==> src/rtl/dcache_pkg.sv <==
// Shared definitions for the data-cache request queue: packed entry layout
// {wrreq, rdreq, be, addr, data} and word-address helper.
package dcache_pkg;

    function automatic int entry_bits(int databits, int addrbits);
        return databits + addrbits + databits / 8 + 2;
    endfunction

    function automatic int addr_lo(int databits);
        return databits;
    endfunction

    function automatic int be_lo(int databits, int addrbits);
        return databits + addrbits;
    endfunction

    function automatic int rdreq_bit(int databits, int addrbits);
        return databits + addrbits + databits / 8;
    endfunction

    function automatic int wrreq_bit(int databits, int addrbits);
        return databits + addrbits + databits / 8 + 1;
    endfunction

    // Lowest address bit that selects a data word rather than a byte in it.
    function automatic int word_lsb(int bebits);
        return $clog2(bebits);
    endfunction

endpackage

==> src/rtl/dcache_reqqueue_if.sv <==
// Request-queue bundle: the dcache controller side is master, the queue is slave.
interface dcache_reqqueue_if #(
    parameter int DATABITS  = 32,
    parameter int ADDRBITS  = 32,
    parameter int DEPTHBITS = 3
);
    localparam int BEBITS = DATABITS / 8;

    logic [DATABITS-1:0]  in_data;
    logic [ADDRBITS-1:0]  in_addr;
    logic [BEBITS-1:0]    in_be;
    logic                 in_rdreq;
    logic                 in_wrreq;
    logic                 push;
    logic                 pop;
    logic                 flush;
    logic                 out_valid;
    logic [DATABITS-1:0]  out_data;
    logic [ADDRBITS-1:0]  out_addr;
    logic [BEBITS-1:0]    out_be;
    logic                 out_rdreq;
    logic                 out_wrreq;
    logic                 full;
    logic                 almost_full;
    logic [DEPTHBITS:0]   level;
    logic                 overflow;
    logic                 underflow;
    logic [ADDRBITS-1:0]  lookup_addr;
    logic                 lookup_hit;
    logic [DATABITS-1:0]  lookup_data;
    logic [BEBITS-1:0]    lookup_be;

    modport master (
        output in_data, in_addr, in_be, in_rdreq, in_wrreq, push, pop, flush, lookup_addr,
        input  out_valid, out_data, out_addr, out_be, out_rdreq, out_wrreq,
               full, almost_full, level, overflow, underflow,
               lookup_hit, lookup_data, lookup_be
    );

    modport slave (
        input  in_data, in_addr, in_be, in_rdreq, in_wrreq, push, pop, flush, lookup_addr,
        output out_valid, out_data, out_addr, out_be, out_rdreq, out_wrreq,
               full, almost_full, level, overflow, underflow,
               lookup_hit, lookup_data, lookup_be
    );

endinterface

==> src/rtl/dcache_reqqueue_match.sv <==
// DEPTH-way word-address comparator over queued writes; the youngest match
// (closest to the write pointer) supplies data and byte enables.
module dcache_reqqueue_match
    import dcache_pkg::*;
#(
    parameter int DATABITS  = 32,
    parameter int ADDRBITS  = 32,
    parameter int DEPTHBITS = 3
) (
    input  logic [(2**DEPTHBITS)-1:0][entry_bits(DATABITS, ADDRBITS)-1:0] entries,
    input  logic [(2**DEPTHBITS)-1:0]  valid,
    input  logic [DEPTHBITS-1:0]       rd_ptr,
    input  logic [ADDRBITS-1:0]        lookup_addr,
    output logic                       hit,
    output logic [DATABITS-1:0]        data,
    output logic [DATABITS/8-1:0]      be
);
    localparam int DEPTH   = 2**DEPTHBITS;
    localparam int BEBITS  = DATABITS / 8;
    localparam int ADDR_LO = addr_lo(DATABITS);
    localparam int BE_LO   = be_lo(DATABITS, ADDRBITS);
    localparam int WR_BIT  = wrreq_bit(DATABITS, ADDRBITS);
    localparam int WL      = word_lsb(BEBITS);

    logic [DEPTHBITS-1:0] slot;
    logic                 unused_entries;
    logic                 unused_addr;

    // Byte-offset and read-flag bits take no part in the comparison.
    assign unused_entries = ^entries;
    assign unused_addr    = ^lookup_addr;

    // Walk oldest to youngest so the last match found wins.
    always_comb begin
        hit  = 1'b0;
        data = '0;
        be   = '0;
        slot = '0;
        for (int k = 0; k < DEPTH; k++) begin
            slot = rd_ptr + DEPTHBITS'(k);
            if (valid[slot] && entries[slot][WR_BIT] &&
                entries[slot][ADDR_LO+ADDRBITS-1:ADDR_LO+WL] == lookup_addr[ADDRBITS-1:WL]) begin
                hit  = 1'b1;
                data = entries[slot][DATABITS-1:0];
                be   = entries[slot][BE_LO +: BEBITS];
            end
        end
    end

endmodule

==> src/rtl/dcache_reqqueue.sv <==
// First-word-fall-through request queue between the dcache controller and the
// fill/writeback engine, with sticky error flags, flush and store-hazard lookup.
module dcache_reqqueue
    import dcache_pkg::*;
#(
    parameter int DATABITS    = 32,
    parameter int ADDRBITS    = 32,
    parameter int DEPTHBITS   = 3,
    parameter int AFULL_LEVEL = (2**DEPTHBITS) - 2
) (
    input  logic             clk,
    input  logic             reset_n,
    dcache_reqqueue_if.slave q
);
    localparam int DEPTH   = 2**DEPTHBITS;
    localparam int BEBITS  = DATABITS / 8;
    localparam int EW      = entry_bits(DATABITS, ADDRBITS);
    localparam int ADDR_LO = addr_lo(DATABITS);
    localparam int BE_LO   = be_lo(DATABITS, ADDRBITS);
    localparam int RD_BIT  = rdreq_bit(DATABITS, ADDRBITS);
    localparam int WR_BIT  = wrreq_bit(DATABITS, ADDRBITS);

    logic [DEPTH-1:0][EW-1:0] mem;
    logic [DEPTHBITS:0]       wr_ptr;
    logic [DEPTHBITS:0]       rd_ptr;
    logic [DEPTHBITS:0]       level;
    logic                     empty;
    logic                     full;
    logic                     do_push;
    logic                     do_pop;
    logic                     overflow_r;
    logic                     underflow_r;
    logic [EW-1:0]            head;
    logic [DEPTH-1:0]         valid_mask;
    logic [DEPTHBITS-1:0]     offset;

    assign level = wr_ptr - rd_ptr;
    assign empty = (wr_ptr == rd_ptr);
    assign full  = (wr_ptr[DEPTHBITS-1:0] == rd_ptr[DEPTHBITS-1:0]) &&
                   (wr_ptr[DEPTHBITS] != rd_ptr[DEPTHBITS]);

    // A push into a full queue succeeds when the head is leaving in the same cycle.
    assign do_pop  = q.pop && !empty;
    assign do_push = q.push && (!full || do_pop);

    always_ff @(posedge clk or negedge reset_n) begin
        if (!reset_n) begin
            wr_ptr      <= '0;
            rd_ptr      <= '0;
            overflow_r  <= 1'b0;
            underflow_r <= 1'b0;
        end else if (q.flush) begin
            rd_ptr      <= wr_ptr;
            overflow_r  <= 1'b0;
            underflow_r <= 1'b0;
        end else begin
            if (do_push)
                wr_ptr <= wr_ptr + 1'b1;
            if (do_pop)
                rd_ptr <= rd_ptr + 1'b1;
            if (q.push && !do_push)
                overflow_r <= 1'b1;
            if (q.pop && empty)
                underflow_r <= 1'b1;
        end
    end

    always_ff @(posedge clk) begin
        if (do_push && !q.flush)
            mem[wr_ptr[DEPTHBITS-1:0]] <= {q.in_wrreq, q.in_rdreq, q.in_be, q.in_addr, q.in_data};
    end

    assign head          = mem[rd_ptr[DEPTHBITS-1:0]];
    assign q.out_valid   = !empty;
    assign q.out_data    = empty ? '0 : head[DATABITS-1:0];
    assign q.out_addr    = empty ? '0 : head[ADDR_LO +: ADDRBITS];
    assign q.out_be      = empty ? '0 : head[BE_LO +: BEBITS];
    assign q.out_rdreq   = !empty && head[RD_BIT];
    assign q.out_wrreq   = !empty && head[WR_BIT];
    assign q.full        = full;
    assign q.almost_full = int'(level) >= AFULL_LEVEL;
    assign q.level       = level;
    assign q.overflow    = overflow_r;
    assign q.underflow   = underflow_r;

    // A slot is live when its distance from the read pointer is below the level.
    always_comb begin
        valid_mask = '0;
        offset     = '0;
        for (int i = 0; i < DEPTH; i++) begin
            offset        = DEPTHBITS'(i) - rd_ptr[DEPTHBITS-1:0];
            valid_mask[i] = {1'b0, offset} < level;
        end
    end

    dcache_reqqueue_match #(
        .DATABITS  (DATABITS),
        .ADDRBITS  (ADDRBITS),
        .DEPTHBITS (DEPTHBITS)
    ) u_match (
        .entries     (mem),
        .valid       (valid_mask),
        .rd_ptr      (rd_ptr[DEPTHBITS-1:0]),
        .lookup_addr (q.lookup_addr),
        .hit         (q.lookup_hit),
        .data        (q.lookup_data),
        .be          (q.lookup_be)
    );

endmodule

==> src/flat_wrapper.sv <==
// flat-port wrapper written by rule: the top's interface ports become plain ports
module dcache_reqqueue_flat import dcache_pkg::*;
#(
    parameter int DATABITS    = 32,
    parameter int ADDRBITS    = 32,
    parameter int DEPTHBITS   = 3,
    parameter int AFULL_LEVEL = (2**DEPTHBITS) - 2
)
  (clk, reset_n, q_in_data, q_in_addr, q_in_be, q_in_rdreq, q_in_wrreq, q_push, q_pop, q_flush, q_lookup_addr, q_out_valid, q_out_data, q_out_addr, q_out_be, q_out_rdreq, q_out_wrreq, q_full, q_almost_full, q_level, q_overflow, q_underflow, q_lookup_hit, q_lookup_data, q_lookup_be);
  dcache_reqqueue_if #(.DATABITS(DATABITS), .ADDRBITS(ADDRBITS), .DEPTHBITS(DEPTHBITS)) q_i ();
  input  logic clk;
  input  logic reset_n;
  input wire logic [$bits(q_i.in_data)-1:0] q_in_data;
  input wire logic [$bits(q_i.in_addr)-1:0] q_in_addr;
  input wire logic [$bits(q_i.in_be)-1:0] q_in_be;
  input wire logic [$bits(q_i.in_rdreq)-1:0] q_in_rdreq;
  input wire logic [$bits(q_i.in_wrreq)-1:0] q_in_wrreq;
  input wire logic [$bits(q_i.push)-1:0] q_push;
  input wire logic [$bits(q_i.pop)-1:0] q_pop;
  input wire logic [$bits(q_i.flush)-1:0] q_flush;
  input wire logic [$bits(q_i.lookup_addr)-1:0] q_lookup_addr;
  output wire logic [$bits(q_i.out_valid)-1:0] q_out_valid;
  output wire logic [$bits(q_i.out_data)-1:0] q_out_data;
  output wire logic [$bits(q_i.out_addr)-1:0] q_out_addr;
  output wire logic [$bits(q_i.out_be)-1:0] q_out_be;
  output wire logic [$bits(q_i.out_rdreq)-1:0] q_out_rdreq;
  output wire logic [$bits(q_i.out_wrreq)-1:0] q_out_wrreq;
  output wire logic [$bits(q_i.full)-1:0] q_full;
  output wire logic [$bits(q_i.almost_full)-1:0] q_almost_full;
  output wire logic [$bits(q_i.level)-1:0] q_level;
  output wire logic [$bits(q_i.overflow)-1:0] q_overflow;
  output wire logic [$bits(q_i.underflow)-1:0] q_underflow;
  output wire logic [$bits(q_i.lookup_hit)-1:0] q_lookup_hit;
  output wire logic [$bits(q_i.lookup_data)-1:0] q_lookup_data;
  output wire logic [$bits(q_i.lookup_be)-1:0] q_lookup_be;
  assign q_i.in_data = q_in_data;
  assign q_i.in_addr = q_in_addr;
  assign q_i.in_be = q_in_be;
  assign q_i.in_rdreq = q_in_rdreq;
  assign q_i.in_wrreq = q_in_wrreq;
  assign q_i.push = q_push;
  assign q_i.pop = q_pop;
  assign q_i.flush = q_flush;
  assign q_i.lookup_addr = q_lookup_addr;
  assign q_out_valid = q_i.out_valid;
  assign q_out_data = q_i.out_data;
  assign q_out_addr = q_i.out_addr;
  assign q_out_be = q_i.out_be;
  assign q_out_rdreq = q_i.out_rdreq;
  assign q_out_wrreq = q_i.out_wrreq;
  assign q_full = q_i.full;
  assign q_almost_full = q_i.almost_full;
  assign q_level = q_i.level;
  assign q_overflow = q_i.overflow;
  assign q_underflow = q_i.underflow;
  assign q_lookup_hit = q_i.lookup_hit;
  assign q_lookup_data = q_i.lookup_data;
  assign q_lookup_be = q_i.lookup_be;
  dcache_reqqueue #(.DATABITS(DATABITS), .ADDRBITS(ADDRBITS), .DEPTHBITS(DEPTHBITS), .AFULL_LEVEL(AFULL_LEVEL)) u_core (.clk(clk), .reset_n(reset_n), .q(q_i));
endmodule
==> config.mk <==
export PLATFORM = asap7
export DESIGN_NAME = dcache_reqqueue_flat
export DESIGN_NICKNAME = d
export VERILOG_FILES = /design/src/rtl/dcache_pkg.sv /design/src/rtl/dcache_reqqueue_if.sv /design/src/rtl/dcache_reqqueue_match.sv /design/src/rtl/dcache_reqqueue.sv /design/src/flat_wrapper.sv
export SDC_FILE = /design/constraint.sdc
export NUM_CORES = 2
export LEC_CHECK = 0
export BUFFER_PORTS_ARGS = -buffer_cell BUFx4_ASAP7_75t_R
export CAP_MARGIN = 10
export CORE_UTILIZATION = 50
export CORNER = TC
export CTS_CLUSTER_DIAMETER = 25
export CTS_CLUSTER_SIZE = 14
export DETAILED_ROUTE_END_ITERATION = 16
export PLACE_DENSITY = 0.83
export SYNTH_ARGS = -nofsm -noshare
export SYNTH_HDL_FRONTEND = slang
export SYNTH_SLANG_ARGS = --single-unit
export TNS_END_PERCENT = 1
==> constraint.sdc <==
# times in ps, capacitances in fF
create_clock -name clk -period 710 [get_ports clk]
set_clock_uncertainty 20 [all_clocks]
set_input_delay 142 -clock clk [delete_from_list [all_inputs] [get_ports clk]]
set_output_delay 142 -clock clk [all_outputs]
set_load 1 [all_outputs]
# Word-level counts from Yosys, hierarchy flattened

Index checks and enable logic that the tools add are counted.
Widths: inputs -> output; s select.

$add $sub $neg: 18
Magnitude comparators: 19
Eq/ne operators: 11
Muxes and demuxes: 68
Bitwise gates (word level): 1
Reductions and logical operators: 34

Operators by type and width:

| cell                | number |
|---|---|
| $bmux 70 s3         | 8 |
| $mux 70             | 9 |
| $bwmux 560          | 1 |
| $mux 32             | 10 |
| $eq 30x30->1        | 8 |
| $demux 70 s3        | 1 |
| $mux 4              | 11 |
| $lt 3x4->1 const B  | 9 |
| $lt 3x4->1          | 8 |
| $logic_and 1x1->1   | 25 |
| $bmux 1 s3          | 8 |
| $mux 1              | 20 |
| $add 3x3->3 const B | 4 |
| $sub 3x3->3 const A | 4 |
| $add 4x1->4 const B | 2 |
| $add 3x2->3 const B | 2 |
| $reduce_bool 2->1   | 3 |
| $sub 1x3->3 const A | 2 |
| $sub 2x3->3 const A | 2 |
| $eq 4x4->1          | 1 |
| $ge 4x3->1 const B  | 1 |
| $logic_not 1->1     | 4 |
| $sub 4x4->4         | 1 |
| $add 3x1->3 const B | 1 |
| other kinds (6)     | 6 |

Bits in registers: 570
Logic and storage cells: 163

# Longest topological paths before layout

Depth after elaboration: 14
Gate-level depth with buffers: 19
Mapped depth without buffers: 14

# Modules after synthesis

Synthesis repeated with hierarchy kept, for this count alone.

Cells, all modules: 8240
Area, all modules: 884.977 um^2

Modules (own cells, without submodules):

| module                | times used | cells each | area an instance (um^2) |
|---|---|---|---|
| dcache_reqqueue_match | 1          | 4856       | 487.380 |
| dcache_reqqueue       | 1          | 3384       | 397.597 |

# Worst setup path after synthesis

Ideal clock, no wire load.

Kind: in2out
From: in q_lookup_addr[4]
To: out q_lookup_data[27]
Arrival: 561.6 ps
Required time: 548.0 ps
Slack: -13.6 ps
Stages: 15
Path through: BUFx2 > INVx1 > AO21x1 > OA33x2 > AND5x1 > AND5x1 > AND5x1 > AND4x1 > AND2x2 > BUFx2 > OA211x2 > AO21x1 > AOI21x1 > OA211x2 > OAI22x1

Longest elaborated chain between the ends: 10
Elaborated cells on any way between the ends: 24
Those cells by class: eq/ne: 8; mux: 8; reduce/logical: 8

Ends and longest elaborated chain:

| what                 | RTL line                    | source |
|---|---|---|
| start: declaration   | flat_wrapper.sv:21          | `input wire logic [$bits(q_i.lookup_addr)-1:0] q_lookup_addr;` |
| $eq 30x30->1         | dcache_reqqueue_match.sv:42 | `entries[slot][ADDR_LO+ADDRBITS-1:ADDR_LO+WL] == lookup_addr[ADDRBITS-1:WL]) begin` |
| $logic_and 1x1->1    | dcache_reqqueue_match.sv:41 | `if (valid[slot] && entries[slot][WR_BIT] &&` |
| $mux 32 (7 in a row) | dcache_reqqueue_match.sv:41 |  |
| $mux 32 *            | dcache_reqqueue_match.sv:41 |  |
| end: declaration     | flat_wrapper.sv:34          | `output wire logic [$bits(q_i.lookup_data)-1:0] q_lookup_data;` |

Every way passes the cells marked *; elsewhere a longest branch is shown, timed or not.

# Worst setup path in the final report

From: reg u_core.rd_ptr[1]
To: out q_lookup_data[0]

Longest elaborated chain between the ends: 14
Elaborated cells on any way between the ends: 88
Those cells by class: add/sub: 16; order compare: 8; eq/ne: 8; mux: 40; reduce/logical: 16

Ends and longest elaborated chain:

| what                                | RTL line                    | source |
|---|---|---|
| start: declaration                  | dcache_reqqueue.sv:25       | `logic [DEPTHBITS:0] rd_ptr;` |
| start signal: assignment            | dcache_reqqueue.sv:53       | `rd_ptr <= wr_ptr;` |
| start signal: assignment            | dcache_reqqueue.sv:60       | `rd_ptr <= rd_ptr + 1'b1;` |
| $sub 4x4->4 (tied with other cells) | dcache_reqqueue.sv:37       | `assign level = wr_ptr - rd_ptr;` |
| $lt 3x4->1                          | dcache_reqqueue.sv:92       | `valid_mask[i] = {1'b0, offset} < level;` |
| $bmux 1 s3                          | dcache_reqqueue_match.sv:41 |  |
| $mux 1 (not written as such)        | dcache_reqqueue_match.sv:41 |  |
| $logic_and 1x1->1 (2 in a row)      | dcache_reqqueue_match.sv:41 |  |
| $mux 32 (7 in a row)                | dcache_reqqueue_match.sv:41 |  |
| $mux 32 *                           | dcache_reqqueue_match.sv:41 |  |

Every way passes the cells marked *; elsewhere a longest branch is shown, timed or not. The select of a mux whose other input is x is not followed.

==> results.cfg <==
[run_status]
status = finished with violations
violations = max-slew violations, negative setup slack

[sta]
setup_ws_ps = -244
setup_viol = 69
worst_pin_slew_ps = 354
period_needed_ps = 954
tns_ps = -10377
rsz0062_at_grt = yes
worst_hold_slack_ps = 13.5
final_max_slew_viol_count = 49
hold_viol = 0
slew_headroom = -0.107
period_share = 1.34
clock.fmax_ghz = 1.05

[yosys]
yosysWarnings = 1
synthSimpleGateAreaFrac = 0.261
synthDistinctLibCells = 51
netlist_area_um2 = 760
synth_fa_ha_area_frac = 0
ys_ff_latch = 570
syn-mean-instance-area_um2 = 0.111
synth_compound_gate_area_share = 0.407
synth_xor_area_frac = 0.0240
synthCells = 6846
yosysSeqAreaShare = 0.220
synth_comb_area_leader = compound AO/OA/AOI/OAI gates

[final_layout]
fin_nets = 7502
final_cells = 7760
fillers = 7191
utilization = 0.566
multi_input_area_um2 = 527
register_area_um2 = 167
drive_gt1_frac = 0.426
diodes = 0
syn2layout_area_growth_pct = 12.6

[worst_setup_path]
worstSetupStartpoint = u_core.rd_ptr[1]
reg2reg_from = u_core.rd_ptr[1]
r2r_end = u_core.mem[179]
worstRegToRegCells = 15
critPathMaxStageDelay_ps = 68
cp_max_fo = 48
start_kind = register
cpLargestDelayFamily = simple AND/OR/NAND/NOR gates
required_ps = 548
cp_slowest_cell = DFFASRHQNx1
cp.arrival_ps = 792
path_class = reg -> out
path_buf_inv = 7
crit_path_end = q_lookup_data[0]
end_kind = output pin
crit_cells = 19
crit_chain = BUFx6f > BUFx24 > BUFx12f > NAND2x1 > OA211x2 > AO21x1 > BUFx3 > NOR3x1 > OR4x1 > OR4x1 > OR4x1 > OR4x2 > INVx4 > BUFx12f > OA211x2 > AOI21x1 > OA211x2 > OAI22x1 > BUFx4
r2r_slack_ps = 72

[clock_tree]
h-tree-depth = 2
cts_sinks = 570
insertion_delay_ps = 107
clkTransAtPathRegs_ps = 14
clockBufferDepth = 3
cts_made_buffers = 47
cts_tree = done
cts-root-buf = BUFx8
hold_buffers = 0

[global_route]
grt_pass1_vias = 59900
grt_pass1_wl_um = 33500
grt_max_degree = 163
grt_usage = 0.159
gr-total-overflow = 0

[route]
m3WireLength_um = 11000
wl_um = 23200
viasPerCell = 8.81
final_antenna_net_count = 0
wl_per_cell_um = 2.99
m4_length_um = 4230
wl_m2_um = 6380
vias = 68400
drt_iter0_markers = 1916
drt_first_pass_iters = 6
route.detailed.drc = 0

[floorplan]
start_util = 0.502
die_area_um2 = 1680
die_h_um = 41.0
io_pins = 223
core_area_um2 = 1510
rows = 144
fp.dieW_um = 41.0

[hold_path]
hp-class = in -> async

[placement]
routabilityCongestion = 0.774
hpwl_um = 16900
io_buffers = 220
placedCellCount = 7690

[run]
cap_violations = 0
[flip-flops by register name (all words and copies together), names as in the netlist]
register and count:
u_core.mem 560, u_core.rd_ptr 4, u_core.wr_ptr 4, u_core.q.overflow 1
u_core.q.underflow 1
[cell families after synthesis]
| family | count (synthesis) |
|---|---|
| and+or+nand+nor | 2219 |
| other | 1 |
| AOI/OAI and AO/OA | 2893 |
| xor gates and xnor gates | 114 |
| buffers and inverters | 1049 |
| DFF | 570 |
[layer usage]
metal  vias up  part of all wire  global-route usage
M1       25100                 -                   -
M2       35900              0.27               0.330
M3        6354              0.47               0.324
M4         980              0.18              0.0618
M5          88             0.062              0.0587
M6          17            0.0047             0.00238
M7           -            0.0022             0.00288
[synthesized netlist by cell type (all sizes together)]
cell,number,area share
AOI22,19,0.0036
DFFASRHQN,10,0.0050
AO22,78,0.013
AND4,42,0.0057
DFFHQN,560,0.21
OAI22,44,0.0084
OA33,14,0.0027
NAND3,9,0.0019
AO32,13,0.0020
OA31,4,0.0012
AO211,2,0.00061
OA222,3,0.00069
AOI211,33,0.0076
OR5,7,0.0011
NAND2,666,0.077
OA22,15,0.0029
NOR2,552,0.063
TIEHI,1,0.000058
OA221,2,0.00061
OA211,631,0.097
INV,413,0.024
OA21,494,0.066
AOI21,237,0.036
AND3,47,0.0054
OR4,45,0.0060
AND5,23,0.0040
OR2,227,0.026
OAI21,146,0.022
XOR2,5,0.0011
AOI221,5,0.0013
OR3,142,0.016
AO21,1065,0.12
NOR3,20,0.0042
AO222,8,0.0018
AO221,80,0.015
AND2,439,0.051
BUF,636,0.064
XNOR2,109,0.023
[area by class of cell]
type / instances / area share
Multi-Input combinational cell: 5226 / 0.615
Tie cell: 10 / 0.000511
Inverter: 413 / 0.0216
Clock buffer: 48 / 0.0168
Timing Repair Buffer: 1127 / 0.137
Clock inverter: 5 / 0.00192
Sequential cell: 570 / 0.195
Tap cell: 361 / 0.0123
[cell usage in the layout (no fill, tap or decap), types with 80 or more instances in the layout]
cell type | netlist | layout
INVx1 | 409 | 405
OR3x1 | 141 | 141
AOI21x1 | 237 | 237
AO221x1 | 80 | 80
XNOR2x2 | 109 | 109
OA211x2 | 631 | 631
OA21x2 | 494 | 494
NOR2x1 | 552 | 552
DFFHQNx1 | 560 | 560
NAND2x1 | 665 | 662
BUFx4 | 1 | 216
AO21x1 | 1065 | 1065
OAI21x1 | 146 | 146
BUFx6f | 10 | 131
OR2x2 | 227 | 227
BUFx3 | 55 | 729
AND2x2 | 439 | 434
[worst register-to-register path: cells and delay by family (launching register included)]
family	cells	stage delay, ps
XOR/XNOR	1	42
flip-flops	1	65
AO/OA/AOI/OAI	1	29
buffers and inverters	6	167
AND/OR/NAND/NOR	7	303
[how the worst min path moves through the flow]
stage	slack (ps)	depth (start not counted)	from	to
after floorplan	49	2	u_core.mem[172]	u_core.mem[172]
after global placement	50	2	u_core.mem[32]	u_core.mem[32]
after detailed placement	51	2	u_core.mem[172]	u_core.mem[172]
after CTS	3	1	reset_n	u_core.q.overflow
after global routing	6	1	reset_n	u_core.q.overflow
final	14	1	reset_n	u_core.q.overflow
[timing repair]
action                     CTS  global route
setup endpoints to repair   74            74
resized for setup           39            59
pin swaps                   12            23
setup buffers                0            10
gates cloned                 0             6
[through the flow]
| stage | cell area, um2 | setup slack, ps |
|---|---|---|
| detailed placement | 834 | -94.5 |
| CTS | 852 | -208 |
| finish | 856 | -244 |
| global placement | 834 | -97.7 |
| floorplan | 761 | 0.273 |
| global route | 856 | -244 |
Power is not shown: default switching activity piles up to over one toggle a cycle in this logic, so the estimate is an artifact.
